File: src/rtl/pll_reset_sequencer.sv
// pll_reset_sequencer
// Pulses the PLL async reset, waits for lock with a timeout and a bounded
// number of attempts, and requires lock to hold continuously for LOCK_STABLE
// cycles before releasing the active-low subsystem reset. Loss of lock while
// running re-sequences the PLL from scratch.
//
// Optional build macro: SEQ_SOFTKEY_EN
//   When defined, a debounced active-low push-button (key_n) returns the
//   sequencer from RUN to STABLE, re-asserting sys_reset_n for a full
//   stability window without touching the PLL.
//
// State encoding on seq_state: PLL_RST=0, WAIT_LOCK=1, STABLE=2, RUN=3, FAIL=4.

module pll_reset_sequencer #(
  parameter int PLL_RST_CYC  = 16,
  parameter int LOCK_TIMEOUT = 1000000,
  parameter int LOCK_STABLE  = 1024,
  parameter int MAX_RETRY    = 3,
  parameter int DEB_CYC      = 500000
) (
  input  logic       clk50m,
  input  logic       reset,
  input  logic       pll_locked,
`ifdef SEQ_SOFTKEY_EN
  input  logic       key_n,
`endif
  output logic       pll_areset,
  output logic       sys_reset_n,
  output logic [2:0] seq_state,
  output logic [1:0] retry_cnt,
  output logic       fail
);

  // Elaboration-time parameter sanity checks.
  if (PLL_RST_CYC < 1) begin : g_bad_rst_cyc
    $error("PLL_RST_CYC must be at least 1");
  end
  if (LOCK_TIMEOUT < 1) begin : g_bad_timeout
    $error("LOCK_TIMEOUT must be at least 1");
  end
  if (LOCK_STABLE < 1) begin : g_bad_stable
    $error("LOCK_STABLE must be at least 1");
  end
  if (MAX_RETRY < 1 || MAX_RETRY > 4) begin : g_bad_retry
    $error("MAX_RETRY must be in 1..4");
  end
  if (DEB_CYC < 1) begin : g_bad_deb
    $error("DEB_CYC must be at least 1");
  end

  // One shared timer covers the longest per-state dwell.
  localparam int TMAX_A = (PLL_RST_CYC > LOCK_TIMEOUT) ? PLL_RST_CYC : LOCK_TIMEOUT;
  localparam int TMAX   = (TMAX_A > LOCK_STABLE) ? TMAX_A : LOCK_STABLE;
  localparam int TW     = $clog2(TMAX + 1);

  localparam logic [TW-1:0] T_RST_LAST    = TW'(PLL_RST_CYC - 1);
  localparam logic [TW-1:0] T_LOCK_LAST   = TW'(LOCK_TIMEOUT - 1);
  localparam logic [TW-1:0] T_STABLE_LAST = TW'(LOCK_STABLE - 1);
  localparam logic [1:0]    RETRY_LAST    = 2'(MAX_RETRY - 1);

  typedef enum logic [2:0] {
    ST_PLL_RST   = 3'd0,
    ST_WAIT_LOCK = 3'd1,
    ST_STABLE    = 3'd2,
    ST_RUN       = 3'd3,
    ST_FAIL      = 3'd4
  } state_t;

  state_t        state_reg;
  state_t        state_next;
  logic [TW-1:0] timer_reg;
  logic [1:0]    retry_reg;
  logic [1:0]    retry_next;
  logic          pll_areset_reg;
  logic          sys_reset_n_reg;
  logic          fail_reg;
  logic          lock_meta_reg;
  logic          lock_s_reg;
  logic          soft_press;

  // Two-flop synchronizer for the PLL lock flag (asynchronous to clk50m).
  always_ff @(posedge clk50m) begin
    if (reset) begin
      lock_meta_reg <= 1'b0;
      lock_s_reg    <= 1'b0;
    end else begin
      lock_meta_reg <= pll_locked;
      lock_s_reg    <= lock_meta_reg;
    end
  end

`ifdef SEQ_SOFTKEY_EN
  localparam int            DW       = $clog2(DEB_CYC + 1);
  localparam logic [DW-1:0] DEB_LAST = DW'(DEB_CYC - 1);

  logic          key_meta_reg;
  logic          key_s_reg;
  logic [DW-1:0] low_cnt_reg;
  logic [DW-1:0] high_cnt_reg;
  logic          armed_reg;

  // A press fires on the DEB_CYC-th consecutive low sample, once per hold.
  assign soft_press = armed_reg && !key_s_reg && (low_cnt_reg == DEB_LAST);

  // Key synchronizer, run-length counters and the one-shot arming flag.
  always_ff @(posedge clk50m) begin
    if (reset) begin
      key_meta_reg <= 1'b1;
      key_s_reg    <= 1'b1;
      low_cnt_reg  <= '0;
      high_cnt_reg <= '0;
      armed_reg    <= 1'b1;
    end else begin
      key_meta_reg <= key_n;
      key_s_reg    <= key_meta_reg;
      if (!key_s_reg) begin
        high_cnt_reg <= '0;
        if (low_cnt_reg != DEB_LAST) begin
          low_cnt_reg <= low_cnt_reg + 1'b1;
        end
      end else begin
        low_cnt_reg <= '0;
        if (high_cnt_reg != DEB_LAST) begin
          high_cnt_reg <= high_cnt_reg + 1'b1;
        end
      end
      // Presses outside RUN still disarm; re-arm only after a full release.
      if (soft_press) begin
        armed_reg <= 1'b0;
      end else if (key_s_reg && (high_cnt_reg == DEB_LAST)) begin
        armed_reg <= 1'b1;
      end
    end
  end
`else
  assign soft_press = 1'b0;
`endif

  // Next-state and retry bookkeeping.
  always_comb begin
    state_next = state_reg;
    retry_next = retry_reg;
    case (state_reg)
      ST_PLL_RST: begin
        if (timer_reg == T_RST_LAST) begin
          state_next = ST_WAIT_LOCK;
        end
      end
      ST_WAIT_LOCK: begin
        // Lock wins over a timeout landing on the same cycle.
        if (lock_s_reg) begin
          state_next = ST_STABLE;
        end else if (timer_reg == T_LOCK_LAST) begin
          if (retry_reg == RETRY_LAST) begin
            state_next = ST_FAIL;
          end else begin
            retry_next = retry_reg + 2'd1;
            state_next = ST_PLL_RST;
          end
        end
      end
      ST_STABLE: begin
        // A lock dropout here is not a retry; the lock timeout just restarts.
        if (!lock_s_reg) begin
          state_next = ST_WAIT_LOCK;
        end else if (timer_reg == T_STABLE_LAST) begin
          state_next = ST_RUN;
          retry_next = 2'd0;
        end
      end
      ST_RUN: begin
        if (!lock_s_reg) begin
          state_next = ST_PLL_RST;
        end else if (soft_press) begin
          state_next = ST_STABLE;
        end
      end
      ST_FAIL: begin
        state_next = ST_FAIL;
      end
      default: begin
        state_next = ST_PLL_RST;
      end
    endcase
  end

  // State, retry count and glitch-free registered outputs.
  always_ff @(posedge clk50m) begin
    if (reset) begin
      state_reg       <= ST_PLL_RST;
      retry_reg       <= 2'd0;
      pll_areset_reg  <= 1'b1;
      sys_reset_n_reg <= 1'b0;
      fail_reg        <= 1'b0;
    end else begin
      state_reg       <= state_next;
      retry_reg       <= retry_next;
      pll_areset_reg  <= (state_next == ST_PLL_RST) || (state_next == ST_FAIL);
      sys_reset_n_reg <= (state_next == ST_RUN);
      fail_reg        <= (state_next == ST_FAIL);
    end
  end

  // Shared dwell timer: cleared on every state change, saturates otherwise.
  always_ff @(posedge clk50m) begin
    if (reset) begin
      timer_reg <= '0;
    end else if (state_next != state_reg) begin
      timer_reg <= '0;
    end else if (timer_reg != {TW{1'b1}}) begin
      timer_reg <= timer_reg + 1'b1;
    end
  end

  assign pll_areset  = pll_areset_reg;
  assign sys_reset_n = sys_reset_n_reg;
  assign seq_state   = state_reg;
  assign retry_cnt   = retry_reg;
  assign fail        = fail_reg;

endmodule
File: config.mk
export PLATFORM = asap7
export DESIGN_NAME = pll_reset_sequencer
export DESIGN_NICKNAME = d
export VERILOG_FILES = /design/src/rtl/pll_reset_sequencer.sv
export SDC_FILE = /design/constraint.sdc
export NUM_CORES = 1
export LEC_CHECK = 0
export ABC_AREA = 1
export ABC_CLOCK_PERIOD_IN_PS = 280
export BUFFER_PORTS_ARGS = -buffer_cell BUFx4_ASAP7_75t_R
export CORE_MARGIN = 1
export CORE_UTILIZATION = 62
export CORNER = BC
export CTS_BUF_LIST = BUFx4_ASAP7_75t_R BUFx8_ASAP7_75t_R
export CTS_CLUSTER_DIAMETER = 25
export DETAILED_ROUTE_END_ITERATION = 10
export PLACE_DENSITY = 0.83
export SETUP_SLACK_MARGIN = 10.0
export SYNTH_ARGS = -nofsm -noshare
export SYNTH_HDL_FRONTEND = slang
export SYNTH_SLANG_ARGS = --single-unit
File: constraint.sdc
# times in ps, capacitances in fF
create_clock -name clk50m -period 280 [get_ports clk50m]
set_input_delay 14 -clock clk50m [delete_from_list [all_inputs] [get_ports clk50m]]
set_output_delay 14 -clock clk50m [all_outputs]
set_load 0.5 [all_outputs]
==> flow_summary_export.csv, run 1 <==
group,metric,value,unit
yosys,synth_area,27.0,um2
cells_and_area,layout_commonest_cell,"NOR2x1",
place,port_buffers,10,
cts,cts_sinks,29,
place,dp_hpwl,297,um
status,status,"finished clean",
cells_and_area,nNetsFinal,233,
cts,cts_buffers,5,
die,placement_rows,24,
timing,period_share,85.4,%
yosys,synthCells,212,
cells_and_area,fillCellCount,236,
timing,setup_viol,0,
die,die_area,74.0,um2
place,gp_congestion,0.516,
critical_path,crit_top_cell,"OAI21x1",
cells_and_area,fin_util,70.8,%
detailed_routing,ant_nets,0,
critical_path,start_kind,"flop",
place,pre_cts_slack,38.5,ps
cells_and_area,n_antenna_cell,0,
die,start_util,63.9,%
timing,finalHoldViolCount,0,
global_routing,grt_pass1_wl,654,um
cts,htreeDepth,2,
die,die_h,8.60,um
yosys,synth-seq-cells,29,
critical_path,worstPathRequired,313,ps
detailed_routing,wl_m4,21,um
timing,fin_ws,40.9,ps
critical_path,crit_family,"compound AO/OA/AOI/OAI gates",
global_routing,grt_usage,6.70,%
timing,min_period,239,ps
cells_and_area,multi_input_area,16.6,um2
detailed_routing,drcViolationCount,0,
timing,setup_tns,0,ps
hold_path,hold_path.class,"input port to flop",
timing,slew_headroom,75.5,%
yosys,yosysSeqAreaShare,31.3,%
critical_path,slowest_delay,49,ps
power,p_sw_share,25.3,%
cts,clk_path_buf_depth,2,
critical_path,critPathCaptureType,"flop",
cells_and_area,layout-drive-gt1-share,33.3,%
critical_path,cp_cell_sequence,"NOR2x2 -> AND3x2 -> NAND2x1 -> OAI21x1 -> OAI21x1 -> AOI21x1 -> OAI21x1 -> BUFx3 -> NOR2x2",
cts,cts_tree,"done",
power,pwr_density_cell,9550,mW/mm2
yosys,synthesis.yosys.warnings,1,
power,p_clk_share,37.4,%
timing,max_freq,4.18,GHz
power,intPower,214,uW
global_routing,grt_max_degree,15,
detailed_routing,via_count,1666,
power,power_frac_seq,55.9,%
yosys,yosys.area.top_type_share,31.3,%
timing,skew,2.68,ps
die,ios,11,
critical_path,arrival,272,ps
power,p_leak,0.0192,uW
cts,clk_latency,41,ps
detailed_routing,dr.pass1.iters,2,
power,p_comb_share,6.7,%
timing,tightestPinTransition,78.5,ps
cts,clockRootBuffer,"BUFx4",
detailed_routing,vias_per_cell,5.97,
cells_and_area,largest_reg_flops,20,
yosys,synthTopCellsByArea,"DFFHQNx1, NOR2x1, NAND2x1",
timing,slew_viol_final,0,
critical_path,path_max_fanout,9,
critical_path,critPathBufInv,1,
detailed_routing,dr_wl_m3,193,um
cts,clkSlewWorstSetupHoldPaths,16,ps
flow_run,cap_violations,0,
yosys,synth_area_per_cell,0.128,um2
detailed_routing,avgRoutedWirePerCell,1.34,um
detailed_routing,drt-m2-wl,146,um
cells_and_area,syn_to_final_growth,10.9,%
cells_and_area,seq_area,8.46,um2
detailed_routing,first_iter_violations,11,
critical_path,crit_type,"flop to flop",
yosys,synth_nets,215,
detailed_routing,routed_wl,373,um
critical_path,crit_slowest_cell,"DFFHQNx1",
timing,rsz0062_at_grt,"no",
die,chipWidth,8.60,um
global_routing,grt-ovfl-total,0,
yosys,ys_types,31,
power,p_sw,72.6,uW
die,fp.coreArea,42.3,um2
detailed_routing,top_layer,"M5",
global_routing,grt_pass1_vias,1584,
critical_path,reg2reg_slack,41,ps
yosys,yosys.area.top_type,"DFFHQNx1",
cells_and_area,mostFrequentLayoutCells,"NOR2x1, NAND2x1, DFFHQNx1, INVx1, NOR2x2",
power,vdd_ir_drop_max,2.67,mV
[layout make-up]
cell class	instances	share of cell area [%]
Clock inverter	3	0.681
Inverter	26	4.28
Sequential cell	29	28.2
Multi-Input combinational cell	152	55.3
Timing Repair Buffer	16	5.15
Clock buffer	5	1.70
Tap cell	48	4.67
[cell usage after synthesis]
library cell  number
AND2x2             9
AOI21x1            7
NOR2x1            39
NOR3x2             1
AO21x1             3
AOI22x1            1
NAND3x2            1
OR2x2              1
OA21x2             3
BUFx2              1
INVx3              1
NOR2x2            17
XNOR2x2            3
NAND2x1           29
BUFx3              1
INVx8              1
AO221x1            1
XOR2x2             9
OAI21x1            8
BUFx12f            1
AND3x1            11
NAND2x2            2
NAND3x1            2
INVx1             23
BUFx6f             2
INVx2              1
AND4x2             1
OR2x4              1
DFFHQNx1          29
NOR3x1             1
AND3x2             2
[per-layer routing]
metal	up-vias	track usage (%)
M2	908	13.9
M6	0	0
M4	14	2.19
M1	685	-
M5	0	2.24
M3	59	14.0
M7	-	0
[kinds of logic after synthesis]
logic type	after synthesis	synth area share [%]
AOI/OAI and AO/OA	23	9.65
xor gates and xnor gates	12	7.12
buffers and inverters	31	7.39
DFF	29	31.3
and+or+nand+nor	117	44.6
[final timing paths]
| path | start | to | cells past startpoint |
|---|---|---|---|
| worst max register to register | timer_reg[0] | timer_reg[7] | 9 |
| worst min register to register | lock_meta_reg | lock_s_reg | 1 |
| worst max-delay path | timer_reg[0] | timer_reg[7] | 9 |
| worst min-delay path | reset | retry_cnt[1] | 4 |
[what timing repair did]
action	in CTS	in global routing
resized for setup	0	0
setup buffers	0	0
hold buffers	3	1
hold endpoints to repair	3	1
[through the flow]
stage / hold WS (ps) / total power, uW / std cells / cell area, um2
final: 8.76 / 286 / 279 / 30.0
after global routing: 8.54 / 293 / 279 / 30.0
after CTS: 1.24 / 288 / 278 / 29.9
after detailed placement: 27.7 / 183 / 267 / 29.0
after global placement: 27.7 / 183 / 267 / 29.0
after floorplan: 8.73 / 181 / 212 / 27.0
[worst register-to-register path, stage delays in order, from the launching register on]
cell and delay [ps]:
DFFHQNx1 49, NOR2x2 20, AND3x2 32, NAND2x1 11, OAI21x1 15, OAI21x1 14, AOI21x1 13, OAI21x1 33
BUFx3 35, NOR2x2 10
[power groups by stage]
stage                     combinational [uW]  clock, uW  sequential (uW)
after floorplan                         16.0          0              165
after global placement                  17.7          0              166
after detailed placement                17.9          0              166
after CTS                               18.9        109              160
after global routing                    20.0        113              160
final                                   19.2        107              160
No activity file was read; power rests on OpenSTA's default activity.
==> inputs of run 2 (changes only) <==
--- a/config.mk
+++ b/config.mk
@@ -8,14 +8,17 @@
 export ABC_AREA = 1
 export ABC_CLOCK_PERIOD_IN_PS = 280
 export BUFFER_PORTS_ARGS = -buffer_cell BUFx4_ASAP7_75t_R
+export CORE_ASPECT_RATIO = 1.25
 export CORE_MARGIN = 1
 export CORE_UTILIZATION = 62
 export CORNER = BC
 export CTS_BUF_LIST = BUFx4_ASAP7_75t_R BUFx8_ASAP7_75t_R
 export CTS_CLUSTER_DIAMETER = 25
 export DETAILED_ROUTE_END_ITERATION = 10
+export HOLD_SLACK_MARGIN = 12.0
 export PLACE_DENSITY = 0.83
 export SETUP_SLACK_MARGIN = 10.0
+export SKIP_LAST_GASP = 1
 export SYNTH_ARGS = -nofsm -noshare
 export SYNTH_HDL_FRONTEND = slang
 export SYNTH_SLANG_ARGS = --single-unit
==> flow_summary_export.csv, run 2 (synthesis gave the netlist of run 1 again) <==
group,metric,value,unit
cts,htreeDepth,2,
detailed_routing,via_count,1596,
global_routing,grt_max_degree,21,
critical_path,start_kind,"flop",
timing,finalHoldViolCount,0,
detailed_routing,wl_m4,19,um
timing,rsz0062_at_grt,"no",
timing,slew_viol_final,0,
cts,clk_path_buf_depth,2,
cells_and_area,layout_commonest_cell,"NOR2x1",
die,fp.coreArea,42.5,um2
detailed_routing,drt-m2-wl,131,um
timing,skew,1.98,ps
cells_and_area,nNetsFinal,234,
cells_and_area,mostFrequentLayoutCells,"NOR2x1, NAND2x1, DFFHQNx1, INVx1, NOR2x2",
cts,clkSlewWorstSetupHoldPaths,15,ps
detailed_routing,ant_nets,0,
hold_path,hold_path.class,"input port to flop",
flow_run,cap_violations,0,
timing,max_freq,4.50,GHz
power,p_leak,0.0192,uW
power,pwr_density_cell,9450,mW/mm2
die,die_h,9.38,um
timing,setup_viol,0,
cts,clockRootBuffer,"BUFx4",
cts,cts_tree,"done",
global_routing,grt_pass1_wl,681,um
die,chipWidth,7.91,um
critical_path,path_max_fanout,14,
detailed_routing,drcViolationCount,0,
die,placement_rows,27,
cts,clk_latency,40,ps
critical_path,worstPathRequired,319,ps
timing,min_period,222,ps
cells_and_area,largest_reg_flops,20,
status,status,"finished clean",
cells_and_area,fin_area,30.2,um2
cells_and_area,syn_to_final_growth,11.8,%
timing,period_share,79.3,%
critical_path,arrival,261,ps
place,place_area,29.1,um2
timing,timing.hold.ws,13.9,ps
critical_path,crit_type,"flop to flop",
cts,postCtsSetupRepairBufs,0,
power,vdd_ir_drop_max,6.21,mV
place,gp_congestion,0.499,
cts,cts_sinks,29,
global_routing,grt_pass1_vias,1693,
timing,slew_headroom,81.5,%
critical_path,critPathCaptureType,"flop",
detailed_routing,routed_wl,379,um
detailed_routing,first_iter_violations,31,
detailed_routing,top_layer,"M5",
die,ios,11,
place,port_buffers,10,
die,start_util,63.6,%
die,die_area,74.2,um2
detailed_routing,vias_per_cell,5.58,
detailed_routing,avgRoutedWirePerCell,1.33,um
cells_and_area,layout-drive-gt1-share,33.6,%
cts,cts_buffers,5,
detailed_routing,dr.pass1.iters,3,
timing,tightestPinTransition,59.1,ps
timing,setup_tns,0,ps
cells_and_area,n_antenna_cell,0,
place,dp_hpwl,310,um
detailed_routing,dr_wl_m3,218,um
global_routing,grt-ovfl-total,0,
power,p_total,286,uW
global_routing,grt_usage,7.24,%
## run 2: layer usage
metal	up-vias	global-route usage, %
M5	0	2.29
M6	0	0
M2	863	13.4
M3	38	16.7
M1	686	-
M7	-	0
M4	9	2.26
## run 2: repair_timing
action / 4_1_cts / 5_1_grt
gates resized for setup: 0 / 0
endpoints found under the hold margin: 7 / 0
hold buffers: 6 / 0
## run 2: cell type report
class / instances / area [um2]
timing repair buffer: 17 / 1.60
clock buffer: 5 / 0.510
clock inverter: 3 / 0.204
tap: 54 / 1.57
inverter: 26 / 1.28
fill: 220 / 12.3
sequential: 29 / 8.46
multi-input combinational: 152 / 16.6
## run 2: worst max-delay path, cell delays in order (launching register included)
cell and delay, ps:
DFFHQNx1 49, NOR2x2 22, NAND3x2 18, NOR3x2 20, NAND2x2 16, NOR2x2 13, NAND2x2 16, NOR2x2 30
NOR2x1 20, NOR2x2 10
## run 2: worst paths after layout
path	startpoint	endpoint	slack (ps)	cells after the start
max	timer_reg[0]	timer_reg[5]	58	9
min	pll_locked	lock_meta_reg	14	4
max reg2reg	timer_reg[0]	timer_reg[5]	58	9
min reg2reg	lock_meta_reg	lock_s_reg	35	1
## run 2: metrics by stage
stage / util (%) / setup WS (ps) / instances
2_1_floorplan: - / 69.2 / 212
3_3_place_gp: 68.4 / 58.8 / 272
3_5_place_dp: 68.4 / 54.0 / 272
4_1_cts: 71.1 / 60.3 / 286
5_1_grt: 71.1 / 47.3 / 286
6_report: 71.1 / 58.0 / 286
## run 2: power by group
group | switching [uW] | total, uW | internal, uW
clock | 59.2 | 106 | 47.1
sequential | 2.11 | 160 | 158
combinational | 10.8 | 19.1 | 8.27
==> inputs of run 3 (changes only) <==
--- a/config.mk
+++ b/config.mk
@@ -6,7 +6,7 @@
 export NUM_CORES = 1
 export LEC_CHECK = 0
 export ABC_AREA = 1
-export ABC_CLOCK_PERIOD_IN_PS = 280
+export ABC_CLOCK_PERIOD_IN_PS = 220
 export BUFFER_PORTS_ARGS = -buffer_cell BUFx4_ASAP7_75t_R
 export CORE_ASPECT_RATIO = 1.25
 export CORE_MARGIN = 1
==> constraint.sdc (replaced) <==
# times in ps, capacitances in fF
create_clock -name clk50m -period 220 [get_ports clk50m]
set_input_delay 11 -clock clk50m [delete_from_list [all_inputs] [get_ports clk50m]]
set_output_delay 11 -clock clk50m [all_outputs]
set_load 0.5 [all_outputs]
==> flow_summary_export.csv, run 3 (synthesis gave the netlist of run 1 again) <==
group,metric,value,unit
timing,tightestPinTransition,43.0,ps
place,placed_cells,277,
global_routing,grt_usage,7.28,%
global_routing,grt_pass1_vias,1652,
cells_and_area,stdcell_count,301,
place,gp_congestion,0.500,
hold_path,hold_path.class,"input port to flop",
timing,setup_tns,0,ps
die,die_area,74.2,um2
die,ios,11,
die,start_util,63.6,%
power,pwr_density_cell,12400,mW/mm2
place,dp_hpwl,319,um
global_routing,busiest_layer,"M3",
global_routing,m4_usage,2.56,%
die,placement_rows,27,
critical_path,critPathCaptureType,"flop",
cells_and_area,layout_commonest_cell,"NOR2x1",
detailed_routing,drt-m2-wl,137,um
detailed_routing,avgRoutedWirePerCell,1.37,um
detailed_routing,ant_nets,0,
global_routing,grt_use_m2,13.3,%
critical_path,arrival,239,ps
detailed_routing,first_iter_violations,27,
flow_run,cap_violations,0,
cts,clk_path_buf_depth,2,
cells_and_area,layout-drive-gt1-share,39.3,%
timing,max_freq,4.83,GHz
critical_path,worstPathRequired,252,ps
cts,clockRootBuffer,"BUFx4",
timing,skew,2.52,ps
detailed_routing,vias_per_cell,5.70,
place,place_area,29.5,um2
cells_and_area,nNetsFinal,249,
global_routing,grt_max_degree,15,
global_routing,grt-ovfl-total,0,
critical_path,path_max_fanout,9,
detailed_routing,drcViolationCount,0,
timing,slew_viol_final,0,
cts,clk_latency,41,ps
power,p_total,400,uW
place,port_buffers,10,
timing,slew_headroom,86.6,%
die,chipWidth,7.91,um
detailed_routing,dr.pass1.iters,2,
cts,clkSlewWorstSetupHoldPaths,14,ps
timing,setup_viol,0,
cts,htreeDepth,2,
global_routing,grt_util_m3,16.7,%
cells_and_area,syn_to_final_growth,19.4,%
timing,period_share,94.2,%
cts,cts_tree,"done",
cells_and_area,fin_area,32.3,um2
detailed_routing,via_count,1716,
die,die_h,9.38,um
cells_and_area,largest_reg_flops,20,
critical_path,crit_type,"flop to flop",
critical_path,start_kind,"flop",
timing,finalHoldViolCount,0,
die,fp.coreArea,42.5,um2
cells_and_area,mostFrequentLayoutCells,"NOR2x1, NAND2x1, DFFHQNx1, INVx1, NOR2x2",
detailed_routing,dr_wl_m3,239,um
cts,cts_buffers,5,
global_routing,grt_pass1_wl,681,um
cells_and_area,n_antenna_cell,0,
power,p_leak,0.0217,uW
timing,rsz0062_at_grt,"yes",
detailed_routing,wl_m4,26,um
timing,min_period,207,ps
detailed_routing,routed_wl,413,um
status,status,"finished clean",
cts,cts_sinks,29,
power,vdd_ir_drop_max,9.85,mV
## run 3: cell count changes in the layout (fill, tap and decap cells not counted), sizes merged
cell	delta
BUF	+17
INV	-2
## run 3: worst max-delay path, cell delays in order, from the launching register on
cell and delay [ps]:
DFFHQNx2 51, NAND2x1 21, NOR2x1 14, NAND3x1 16
OR2x2 22, NAND2x1 10, AOI21x1 12, OAI21x1 17
BUFx6f 22, NOR2x1 9
## run 3: metal layers
layer	vias up	part of all wire, %
M4	10	6.3
M7	-	0
M3	69	58
M5	0	2.2
M6	0	0
M1	718	-
M2	919	33
## run 3: timing repair
action,4_1_cts,5_1_grt
gates resized for setup,1,10
pin swaps,0,2
hold buffers,7,0
endpoints found under the hold margin,7,0
cloned,0,1
setup endpoints to repair,6,20
setup buffers,0,8
## run 3: area by class of cell
cell class              count  area, um2
inverters                  26       1.28
clock buffers               7      0.860
multi-input cells         152       16.9
fillers                   199       10.2
flip-flops and latches     29       8.50
repair buffers             32       3.16
clock inverters             1     0.0583
well taps                  54       1.57
## run 3: power breakdown
group | switching [uW] | internal (uW) | total (uW) | leakage (uW)
clock network | 69.8 | 96.2 | 166 | 0.000718
logic | 15.3 | 14.7 | 30.0 | 0.0161
registers | 2.59 | 201 | 204 | 0.00486
## run 3: path summary, 6_finish.rpt
check	from	to	slack [ps]	cells past startpoint
worst max-delay path	timer_reg[6]	timer_reg[19]	13	9
worst min register to register	lock_meta_reg	lock_s_reg	35	1
worst min-delay path	reset	lock_s_reg	18	5
worst max register to register	timer_reg[6]	timer_reg[19]	13	9
## run 3: stage by stage
step | util, % | setup slack, ps | hold WS [ps]
6_report | 76.0 | 12.8 | 18.3
5_1_grt | 76.0 | 6.08 | 17.8
4_1_cts | 72.8 | 11.5 | 17.8
3_5_place_dp | 69.4 | 5.78 | 25.6
3_3_place_gp | 69.4 | 10.3 | 24.8
2_1_floorplan | - | 9.68 | 5.73
